### src/rtl/alu_issue_ctrl.sv
// rtl/alu_issue_ctrl.sv - multi-cycle fetch/decode/issue controller driving the ALU, register file and data memory
//
// Purpose: fetches 32-bit instructions, presents the decoded fields to the ALU,
// sequences register reads, execute, optional data-memory access and writeback,
// and holds the architectural N,Z,C,V flags.
//
// Optional feature macro: ALU_ISSUE_HALT_EN (opcode 1111 with instr[0] = 1 halts,
// adds the halted output).
//
// Ports:
//   clk, rst                 clock, asynchronous active-high reset
//   imem_req/addr/valid/data instruction fetch handshake
//   alu_opcode/cond/s/sr_cont/sr_bit/imm  ALU control fields from instr register
//   alu_cond_met, alu_flags  ALU status inputs sampled in EXEC
//   rf_raddr1/2, rf_waddr, rf_we  register file control
//   dmem_req/we/ack          data memory handshake
//   flags_q, pc, busy        architectural state and activity
//   halted                   HALT state indicator (ALU_ISSUE_HALT_EN only)
module alu_issue_ctrl #(
  parameter logic [31:0] RESET_PC = 32'h0000_0000,
  parameter int unsigned PC_STEP  = 4
) (
  input  logic        clk,
  input  logic        rst,
  output logic        imem_req,
  output logic [31:0] imem_addr,
  input  logic        imem_valid,
  input  logic [31:0] imem_data,
  output logic [3:0]  alu_opcode,
  output logic [3:0]  alu_cond,
  output logic        alu_s,
  output logic [2:0]  alu_sr_cont,
  output logic [4:0]  alu_sr_bit,
  output logic [15:0] alu_imm,
  input  logic        alu_cond_met,
  input  logic [3:0]  alu_flags,
  output logic [3:0]  rf_raddr1,
  output logic [3:0]  rf_raddr2,
  output logic [3:0]  rf_waddr,
  output logic        rf_we,
  output logic        dmem_req,
  output logic        dmem_we,
  input  logic        dmem_ack,
  output logic [3:0]  flags_q,
  output logic [31:0] pc,
  output logic        busy
`ifdef ALU_ISSUE_HALT_EN
  ,
  output logic        halted
`endif
);

  typedef enum logic [2:0] {
    S_IDLE   = 3'd0,
    S_FETCH  = 3'd1,
    S_DECODE = 3'd2,
    S_EXEC   = 3'd3,
    S_MEM    = 3'd4,
    S_WB     = 3'd5
`ifdef ALU_ISSUE_HALT_EN
    ,
    S_HALT   = 3'd6
`endif
  } state_t;

  localparam logic [3:0] OP_XOR = 4'b0101;
  localparam logic [3:0] OP_MOV = 4'b0111;
  localparam logic [3:0] OP_CMP = 4'b1011;
  localparam logic [3:0] OP_LDR = 4'b1101;
  localparam logic [3:0] OP_NOP = 4'b1111;

  state_t      state, state_d;
  logic [31:0] instr;
  logic        cond_q;
  logic [3:0]  opc;
  logic        is_ldr;
  logic        is_mem;
  logic        wr_rd;
  logic        flag_upd;
  logic        halt_op;
  logic        unused_bits;

  assign opc      = instr[27:24];
  assign is_ldr   = (opc == OP_LDR);
  // Everything that is not an ALU op, MOV/MOVI, CMP or NOP is a memory op;
  // undefined opcodes behave as STR, like the ALU default case.
  assign is_mem   = (opc > OP_MOV) && (opc != OP_CMP) && (opc != OP_NOP);
  assign wr_rd    = (opc <= OP_MOV) || is_ldr;
  assign flag_upd = (instr[23] && (opc <= OP_XOR)) || (opc == OP_CMP);

`ifdef ALU_ISSUE_HALT_EN
  assign halt_op  = (opc == OP_NOP) && instr[0];
  assign halted   = (state == S_HALT);
`else
  assign halt_op  = 1'b0;
`endif
  assign unused_bits = ^instr[2:0];

  assign imem_addr   = pc;
  assign alu_cond    = instr[31:28];
  assign alu_opcode  = opc;
  assign alu_s       = instr[23];
  assign alu_sr_cont = instr[22:20];
  assign rf_waddr    = instr[19:16];
  assign rf_raddr1   = instr[15:12];
  assign rf_raddr2   = instr[11:8];
  assign alu_sr_bit  = instr[7:3];
  assign alu_imm     = instr[15:0];

`ifdef ALU_ISSUE_HALT_EN
  assign busy = (state != S_IDLE) && (state != S_HALT);
`else
  assign busy = (state != S_IDLE);
`endif

  always_ff @(posedge clk or posedge rst) begin
    if (rst) begin
      state   <= S_IDLE;
      pc      <= RESET_PC;
      flags_q <= 4'b0000;
      instr   <= 32'hF000_0000;
      cond_q  <= 1'b0;
    end else begin
      state <= state_d;
      if (state == S_FETCH && imem_valid) begin
        instr <= imem_data;
      end
      if (state == S_EXEC) begin
        cond_q <= alu_cond_met;
        if (alu_cond_met && flag_upd) begin
          flags_q <= alu_flags;
        end
      end
      // A halting instruction leaves pc pointing at itself.
      if (state == S_WB && !(cond_q && halt_op)) begin
        pc <= pc + 32'(PC_STEP);
      end
    end
  end

  always_comb begin
    state_d  = state;
    imem_req = 1'b0;
    dmem_req = 1'b0;
    dmem_we  = 1'b0;
    rf_we    = 1'b0;
    case (state)
      S_IDLE: state_d = S_FETCH;
      S_FETCH: begin
        imem_req = 1'b1;
        if (imem_valid) begin
          state_d = S_DECODE;
        end
      end
      S_DECODE: state_d = S_EXEC;
      S_EXEC: begin
        // alu_cond_met is used live here; cond_q only exists for WB.
        if (alu_cond_met && is_mem) begin
          state_d = S_MEM;
        end else begin
          state_d = S_WB;
        end
      end
      S_MEM: begin
        dmem_req = 1'b1;
        dmem_we  = !is_ldr;
        if (dmem_ack) begin
          state_d = S_WB;
        end
      end
      S_WB: begin
        rf_we = cond_q && wr_rd;
`ifdef ALU_ISSUE_HALT_EN
        state_d = (cond_q && halt_op) ? S_HALT : S_FETCH;
`else
        state_d = S_FETCH;
`endif
      end
`ifdef ALU_ISSUE_HALT_EN
      S_HALT: state_d = S_HALT;
`endif
      default: state_d = S_IDLE;
    endcase
  end

endmodule
### config.mk
export PLATFORM = asap7
export DESIGN_NAME = alu_issue_ctrl
export DESIGN_NICKNAME = d
export VERILOG_FILES = /design/src/rtl/alu_issue_ctrl.sv
export SDC_FILE = /design/constraint.sdc
export NUM_CORES = 1
export LEC_CHECK = 0
export BUFFER_PORTS_ARGS = -buffer_cell BUFx2_ASAP7_75t_R
export CAP_MARGIN = 15
export CORE_ASPECT_RATIO = 2
export CORE_MARGIN = 1
export CORE_UTILIZATION = 30
export CORNER = TC
export CTS_BUF_LIST = BUFx4_ASAP7_75t_R
export CTS_CLUSTER_SIZE = 16
export DETAILED_ROUTE_END_ITERATION = 8
export GPL_TIMING_DRIVEN = 0
export SLEW_MARGIN = 10
export SYNTH_ARGS = -nofsm -noshare
export SYNTH_HDL_FRONTEND = slang
export SYNTH_SLANG_ARGS = --single-unit
### constraint.sdc
# times in ps, capacitances in fF
create_clock -name clk -period 400 [get_ports clk]
set_clock_uncertainty 15 [all_clocks]
set_input_delay 20 -clock clk [delete_from_list [all_inputs] [get_ports clk]]
set_output_delay 20 -clock clk [all_outputs]
set_load 5 [all_outputs]
==> metrics.txt, run 1 <==
status=finished, final reports clean; sum of net half-perimeters after detailed placement=1060 um; worst setup path startpoint=state[0]$_DFFE_PP0P_; CTS tree=done; Seq pwr share=28.0%; Ant. Diodes=0; DRC Markers=0; final setup TNS=0 ps; reg-to-reg endpoint=imem_addr[22]$_DFFE_PP0P_; Synth area leader=DFFASRHQNx1; GRT Resource Usage Total=7.24%; Initial Utilization=30.3%; end point of the critical path=imem_req; sw frac=42.4%; Critical R2R Launch=imem_addr[4]$_DFFE_PP0P_; Cell variety after synth=24; row count=69; dpl ws=62.3 ps; Post-CTS Setup Inserts=0; average wire per standard cell=1.54 um; drt first pass iters=4; placer congestion estimate=0.546; Layout area overhead=54.6%; Die ar.=236 um^2; vias in the first global route=4708; Die Y=20.8 um; DRT antenna net count=0; #FFs+latches synth=70; first-pass GRT wire length=2190 um; Pwr Density=13300 nW/um^2; Power, Total=1.09 mW; via count=4568; mean post-synth cell area=0.140 um^2; post-synthesis cell area=52.8 um^2; setup violators final=0; Worst Tran Pin Value=90.6 ps; Num CTS Buffers=9; Hold Startpoint=imem_valid; CTS resizes=0; final hold vios=0; Final #Nets=773; Req. time, crit path=365 ps; post-layout util=46.9%; power share of the combinational group=60.0%; RSZ-0062 raised after global routing=no; total core area=174 um^2; hold path depth=4; max-slew violations=0; Crit. End Element=output pin; worst hold slack=4.63 ps; Post-Route WL=1350 um; post-synthesis sequential area ratio=50.3%; Worst Path Arrival=320 ps; clk sinks=70; Setup CP Type=reg2out; final non-filler cell area=81.6 um^2; DIE WIDTH=11.4 um; Buffers on Ports=153; Clk Latency, worst-skew pair=63 ps; Synth top area share=50.3%; minimum clock period=355 ps; Ports=159; clock power share=12.0%; final setup margin=45.5 ps; clk buf depth=2; YS warnings=1; cell count after placement=741; top cells by area, synth=DFFASRHQNx1 50%, BUFx2 8.1%, OA21x2 7.5%; r2r setup slk=60 ps; Leak=63.9 nW; Multi-input gate area=18.6 um^2; Fillers=904; HP Class=in2reg; H-tree Lvls=3; R2R cell count=5; WL M3=773 um; part of the cycle the worst path needs=88.6%; GR Overflow Total=0; Clock Pin Slew Worst Setup and Hold Paths=24 ps; pin count of the biggest net entering global routing=37; initial drt markers=75; Psw=0.460 mW; crit path max fanout=10; Int Pwr=0.625 mW; root buffer cell=BUFx4; register area=26.5 um^2; Post-Place Cell Area=71.5 um^2; CP Launch Type=flip-flop; vias per std cell=5.22; share of cells above drive strength 1=57.0%; M4 Wirelength=130 um; relative slew slack=71.7%; final cell count without fillers=875; Max VDD drop=2.55 mV; max frequency=2820 MHz; Mapped Cells=377; WL M2=381 um; MaxCap Viol Count=0
worst max-delay path, stage by stage (launching register included):
cell and delay, ps:
DFFASRHQNx1 86, INVx1 37, AND3x1 31, BUFx2 29, BUFx2 37, BUFx2 35
power groups by stage:
stage          Clock, mW  Combinational, mW  Sequential, mW
4_1_cts            0.133              0.651           0.304
2_1_floorplan          0              0.433           0.305
3_5_place_dp           0              0.570           0.310
5_1_grt            0.138              0.679           0.308
3_3_place_gp           0              0.565           0.310
6_report           0.130              0.651           0.304
cell usage in the layout, fill, tap and decap left out, types with 5 or more instances in the layout:
| master | n |
|---|---|
| DFFASRHQNx1 | 70 |
| OR3x1 | 23 |
| XNOR2x2 | 24 |
| NAND2x1 | 7 |
| XNOR2x1 | 5 |
| BUFx2 | 330 |
| OR4x1 | 14 |
| BUFx4 | 12 |
| AND3x1 | 5 |
| OR5x1 | 7 |
| INVx1 | 70 |
| TIEHIx1 | 70 |
| OA21x2 | 39 |
| AO21x1 | 34 |
cell families (layout without fill, tap and decap cells):
logic type,after synthesis,after routing,share of synthesized area (%)
buffers and inverters,132,420,14.3
AOI/OAI and AO/OA,79,79,14.7
DFF,70,70,50.3
and+or+nand+nor,65,65,11.6
xor gates and xnor gates,29,29,8.95
other,2,74,0.166
synthesized netlist by cell type:
cell         count
DFFASRHQNx1     70
TIELOx1          1
INVx1           71
OR5x1            7
OAI21x1          3
OR4x1           14
AND3x1           5
INVx3            1
XNOR2x1          5
OA211x2          1
OA21x2          39
OR3x1           23
BUFx2           59
OR4x2            1
AOI211x1         1
NOR2x1           3
TIEHIx1          1
XNOR2x2         24
OR2x2            3
AO21x1          34
NAND2x1          7
AOI22x1          1
BUFx3            1
AND2x2           2
state kept, by name (all words and copies together) (netlist names):
register / count
state: 3
flags_q: 4
instr: 32
cond_q: 1
imem_addr: 30
cell type report:
cell class / instances / area share, %
Inverter: 72 / 3.93
Timing Repair Buffer: 272 / 24.6
Tie cell: 74 / 3.97
Clock inverter: 4 / 0.357
Sequential cell: 70 / 32.5
Tap cell: 138 / 4.93
Clock buffer: 12 / 1.50
Multi-Input combinational cell: 173 / 22.8
Buffer: 60 / 5.38
worst min-delay path by stage:
| stage | to |
|---|---|
| finish | instr[9]$_DFFE_PP0P_ |
| global route | cond_q$_DFFE_PP0P_ |
| CTS | cond_q$_DFFE_PP0P_ |
| detailed placement | instr[31]$_DFFE_PP1P_ |
| global placement | state[0]$_DFFE_PP0P_ |
| floorplan | state[0]$_DFFE_PP0P_ |
layer usage:
layer / vias up / GRT usage, % / share of wire, %
M3: 271 / 17.0 / 57
M4: 82 / 3.10 / 9.7
M5: 0 / 2.80 / 4.5
M7: - / 0 / 0
M2: 2426 / 11.9 / 28
M6: 0 / 0 / 0
M1: 1789 / - / -
repair_timing:
action,4_1_cts,5_1_grt
setup endpoints to repair,0,0
endpoints found under the hold margin,72,0
hold buffers,118,0
Power figures use the tool's default switching activity.
==> run 2, diff against run 1 <==
- ABC_AREA: unset -> 1
- CORE_MARGIN: 1 -> unset
==> run 2 against run 1 <==
Effect of this change:
- wire length increased by 16%
- worst hold slack hardly changed
- area after synthesis rose by 15%
- first-iteration DRC count is 16% lower
- clock power fell by 5%
- core utilization fell by 2.2 points
- maximum frequency up 3.6%
- final cell count up 10%
- global-route usage hardly changed
- highest routed layer unchanged
- synthesized cell count up 23%
- setup slack improved by 12 ps
==> metrics.txt, run 2 <==
final non-filler cell area=89.7 um^2; via count=4988; fraction of registers with async set/reset=100%; drt first pass iters=4; Clock Pin Slew Worst Setup and Hold Paths=24 ps; HP Class=in2reg; Initial Utilization=30.4%; CP Launch Type=flip-flop; post-layout util=44.7%; MaxCap Viol Count=0; commonest non-fill, non-tap cell in the layout=BUFx2; Cell variety after synth=34; Slowest cell on crit path=DFFASRHQNx1; CTS Hold Bufs=95; Num CTS Buffers=9; Post-CTS Setup Inserts=0; post-synthesis sequential area ratio=43.6%; post-synthesis cell area=60.9 um^2; row count=74; initial drt markers=63; Mapped Cells=464; Setup CP Type=reg2out; Final #Nets=854; Post-synth top cells=79 x INVx1, 70 x DFFASRHQNx1, 52 x BUFx2; max-slew violations=0; vias per std cell=5.16; Crit. End Element=output pin; Worst Path Arrival=307 ps; GRT Resource Usage Total=7.20%; CTS resizes=0; share of cells above drive strength 1=48.4%; first-pass GRT wire length=2420 um; max frequency=2920 MHz; final setup margin=57.9 ps; worst hold slack=4.63 ps; most common cell in the netlist=INVx1; cell family with most CP delay=flip-flops; #FFs+latches synth=70; Layout area overhead=47.3%; vias in the first global route=4823; Cell Chain, Critical Path=INVx3 > NOR3x1 > OA211x2 > BUFx2; CP bufs+invs=2; DIE WIDTH=12.1 um; Max VDD drop=2.30 mV; Die Y=22.2 um; Largest register FFs=32; DRT antenna net count=0; GR Overflow Total=0; final hold vios=0; CTS tree=done; setup violators final=0; root buffer cell=BUFx4; Leak=67.3 nW; DRC Markers=0; crit path max fanout=6; clk sinks=70; Reg with most FFs=instr; Crit path largest cell delay=95 ps; minimum clock period=342 ps; H-tree Lvls=3; RSZ-0062 raised after global routing=no; Synth area leader=DFFASRHQNx1; Power, Total=0.998 mW; Post-Place Cell Area=80.3 um^2; final cell count without fillers=966; sum of net half-perimeters after detailed placement=1240 um; part of the cycle the worst path needs=85.5%; average wire per standard cell=1.61 um; Clk Latency, worst-skew pair=65 ps; dominant synthesized flop cell=DFFASRHQNx1; total core area=201 um^2; pin count of the biggest net entering global routing=32; Synth top area share=43.6%; Ports=159; relative slew slack=73.1%; most frequent cells in the layout=316 x BUFx2, 78 x INVx1, 70 x DFFASRHQNx1, 70 x TIEHIx1, 48 x NOR2x1; Req. time, crit path=365 ps; dpl ws=95.5 ps; Pwr Density=11100 nW/um^2; final setup TNS=0 ps; top cells by area, synth=DFFASRHQNx1 44%, NOR2x1 6.9%, BUFx2 6.2%; cell count after placement=840; mean post-synth cell area=0.131 um^2; Ant. Diodes=0; Die ar.=267 um^2; Post-Route WL=1560 um; clk buf depth=2; Buffers on Ports=154; Worst Tran Pin Value=85.9 ps; status=finished, final reports clean; placer congestion estimate=0.555; YS warnings=1
==> run 2: cell count changes after synthesis, moves of 13 or more <==
cell | previous run | this run
AND3x1 | 5 | 43
NAND2x1 | 7 | 39
NOR2x1 | 3 | 48
OA21x2 | 39 | 3
OR3x1 | 23 | 3
OR4x1 | 14 | 1
XNOR2x2 | 24 | 0
XOR2x2 | 0 | 16
==> run 2: power by group <==
group	switching (mW)	internal, mW
clock network	0.0773	0.0466
registers	0.0361	0.256
logic	0.356	0.226
total	0.470	0.529
==> run 2: routing by layer <==
layer | wire [um] | GRT usage (%) | up-vias
M1 | - | - | 1991
M2 | 467 | 12.0 | 2645
M3 | 849 | 16.5 | 282
M4 | 179 | 3.89 | 70
M5 | 59 | 2.59 | 0
M6 | 0 | 0 | 0
M7 | 0 | 0 | -
==> run 2: logic make-up (layout without fill, tap and decap cells) <==
logic type | count (synthesis) | in the layout | share of synthesized area (%)
xor+xnor | 18 | 18 | 4.79
other cells | 2 | 74 | 0.144
simple gates | 180 | 180 | 29.8
flops | 70 | 70 | 43.6
compound gates | 51 | 51 | 8.07
buf+inv | 143 | 425 | 13.6
==> run 2: layout make-up <==
type,instances,area [um^2]
Fill cell,1021,111
Multi-Input combinational cell,249,26.0
Sequential cell,70,26.5
Timing Repair Buffer,266,19.9
Clock inverter,7,0.496
Inverter,84,3.83
Tie cell,74,3.24
Buffer,59,4.49
Clock buffer,9,0.919
Tap cell,148,4.32
==> run 2: worst paths after layout <==
path                                        endpoint  cells after the start  slack, ps                 start
setup / recovery                               rf_we                      4         58  state[1]$_DFFE_PP0P_
hold / removal                 instr[14]$_DFFE_PP0P_                      5          5         imem_data[14]
setup reg to reg           imem_addr[16]$_DFFE_PP0P_                      5         90  state[1]$_DFFE_PP0P_
hold reg to reg                   cond_q$_DFFE_PP0P_                      1         43    cond_q$_DFFE_PP0P_
max in group asynchronous      instr[30]$_DFFE_PP1P_                      6        302                   rst
min in group asynchronous     flags_q[0]$_DFFE_PP0P_                      6         12                   rst
==> run 2: worst min-delay path, cell delays in order <==
cell	delay (ps)
BUFx2	15
BUFx2	17
BUFx2	17
AND3x1	14
AO21x1	17
==> run 3, diff against run 2 <==
- CORE_ASPECT_RATIO: 2 -> unset
==> run 3 against run 2 <==
Effect of this change:
- global-route usage shrank 0.43 points
- largest power group unchanged
- flip-flop and latch count is the same
- register-to-register slack is essentially flat
- combinational power shrank 2%
- design area shrank 3.0%
- final cell count shrank 6.6%
- total power shrank 0.73%
- sequential share of layout area grew 0.93 points
- sequential power is essentially flat
- wire length shrank 8.4%
==> metrics.txt, run 3 (same netlist as run 2, synthesis figures left out) <==
Num CTS Buffers=9; Layout area overhead=42.8%; Buffers on Ports=154; placer congestion estimate=0.555; via count=4879; MaxCap Viol Count=0; sum of net half-perimeters after detailed placement=1090 um; Psw=0.466 mW; max-slew violations=0; Setup CP Type=reg2out; pin count of the biggest net entering global routing=33; vias in the first global route=4748; final hold vios=0; total core area=199 um^2; relative slew slack=73.7%; sw frac=47.0%; most frequent cells in the layout=296 x BUFx2, 78 x INVx1, 70 x DFFASRHQNx1, 70 x TIEHIx1, 48 x NOR2x1; Pwr Density=11400 nW/um^2; GRT Resource Usage Total=6.78%; average wire per standard cell=1.58 um; Final #Nets=834; power share of the combinational group=57.8%; root buffer cell=BUFx4; Largest register FFs=32; clk buf depth=2; CTS resizes=0; commonest non-fill, non-tap cell in the layout=BUFx2; clock power share=12.8%; part of the cycle the worst path needs=85.1%; Max VDD drop=3.40 mV; max frequency=2940 MHz; DRT antenna net count=0; DRC Markers=0; Fillers=1037; share of cells above drive strength 1=47.1%; CTS Hold Bufs=90; status=finished, final reports clean; final setup TNS=0 ps; Die Y=16.2 um; crit path max fanout=6; Post-Route WL=1430 um; RSZ-0062 raised after global routing=no; initial drt markers=25; dpl ws=95.7 ps; Worst Path Arrival=306 ps; row count=52; CP Launch Type=flip-flop; Reg with most FFs=instr; Worst Tran Pin Value=84.2 ps; H-tree Lvls=3; minimum clock period=341 ps; Ant. Diodes=0; Clk Latency, worst-skew pair=64 ps; final setup margin=59.5 ps; Die ar.=264 um^2; clk sinks=70; Clock Pin Slew Worst Setup and Hold Paths=25 ps; first-pass GRT wire length=2300 um; GR Overflow Total=0; setup violators final=0; Req. time, crit path=365 ps; drt first pass iters=4; DIE WIDTH=16.2 um; post-layout util=43.6%; Initial Utilization=30.5%; Post-CTS Setup Inserts=0; Int Pwr=0.525 mW; Ports=159; HP Class=in2reg; Seq pwr share=29.4%; Leak=65.7 nW; CTS tree=done; vias per std cell=5.41; Crit. End Element=output pin
==> run 3: cell count changes in the layout (fill, tap and decap cells not counted), sizes merged <==
cell,delta
BUF,-20
==> run 3: path summary, 6_finish.rpt <==
check | startpoint | end | slack [ps] | depth (start not counted)
worst min-delay path | imem_data[31] | instr[31]$_DFFE_PP1P_ | 4 | 5
worst max register to register | state[1]$_DFFE_PP0P_ | imem_addr[16]$_DFFE_PP0P_ | 91 | 5
max in group asynchronous | rst | instr[28]$_DFFE_PP1P_ | 293 | 7
min in group asynchronous | rst | imem_addr[3]$_DFFE_PP0P_ | 7 | 6
worst min register to register | cond_q$_DFFE_PP0P_ | cond_q$_DFFE_PP0P_ | 43 | 1
worst max-delay path | state[1]$_DFFE_PP0P_ | rf_we | 59 | 4
==> run 3: routing by layer <==
metal	global-route usage, %	vias to the layer above	routed length (um)	part of all wire (%)
M2	14.2	2564	517	36
M6	0	0	0	0
M7	0	-	0	0
M4	4.21	72	196	14
M5	1.98	0	56	3.9
M1	-	1950	-	-
M3	13.0	293	655	46
==> run 3: worst max-delay path: stages, from the launching register on <==
cell,delay (ps)
DFFASRHQNx1,94
INVx3,26
NOR3x1,36
OA211x2,55
BUFx2,29
==> run 3: metrics by stage <==
step | instances | cell area, um^2 | total power [mW] | hold slack, ps
finish | 902 | 87.0 | 0.991 | 3.64
global route | 902 | 87.0 | 1.03 | 0.185
CTS | 902 | 87.0 | 0.995 | 1.16
detailed placement | 796 | 79.0 | 0.846 | 17.4
global placement | 794 | 78.3 | 0.844 | 33.8
floorplan | 536 | 64.1 | 0.707 | 14.8
==> run 3: layout make-up <==
class                           instances  area [um^2]  share of cell area [%]
Multi-Input combinational cell        249         26.0                    29.9
Buffer                                 59         4.49                    5.16
Inverter                               84         3.83                    4.41
Timing Repair Buffer                  246         18.4                    21.2
Clock buffer                            9        0.919                    1.06
Sequential cell                        70         26.5                    30.5
Tie cell                               74         3.24                    3.72
Clock inverter                          7        0.510                   0.587
Tap cell                              104         3.03                    3.49
==> run 3: power by group through the flow <==
stage	Sequential [mW]	Combinational [mW]	Clock, mW
after floorplan	0.294	0.413	0
after global placement	0.297	0.547	0
after detailed placement	0.297	0.550	0
after CTS	0.292	0.573	0.130
after global routing	0.295	0.597	0.136
final	0.292	0.572	0.127
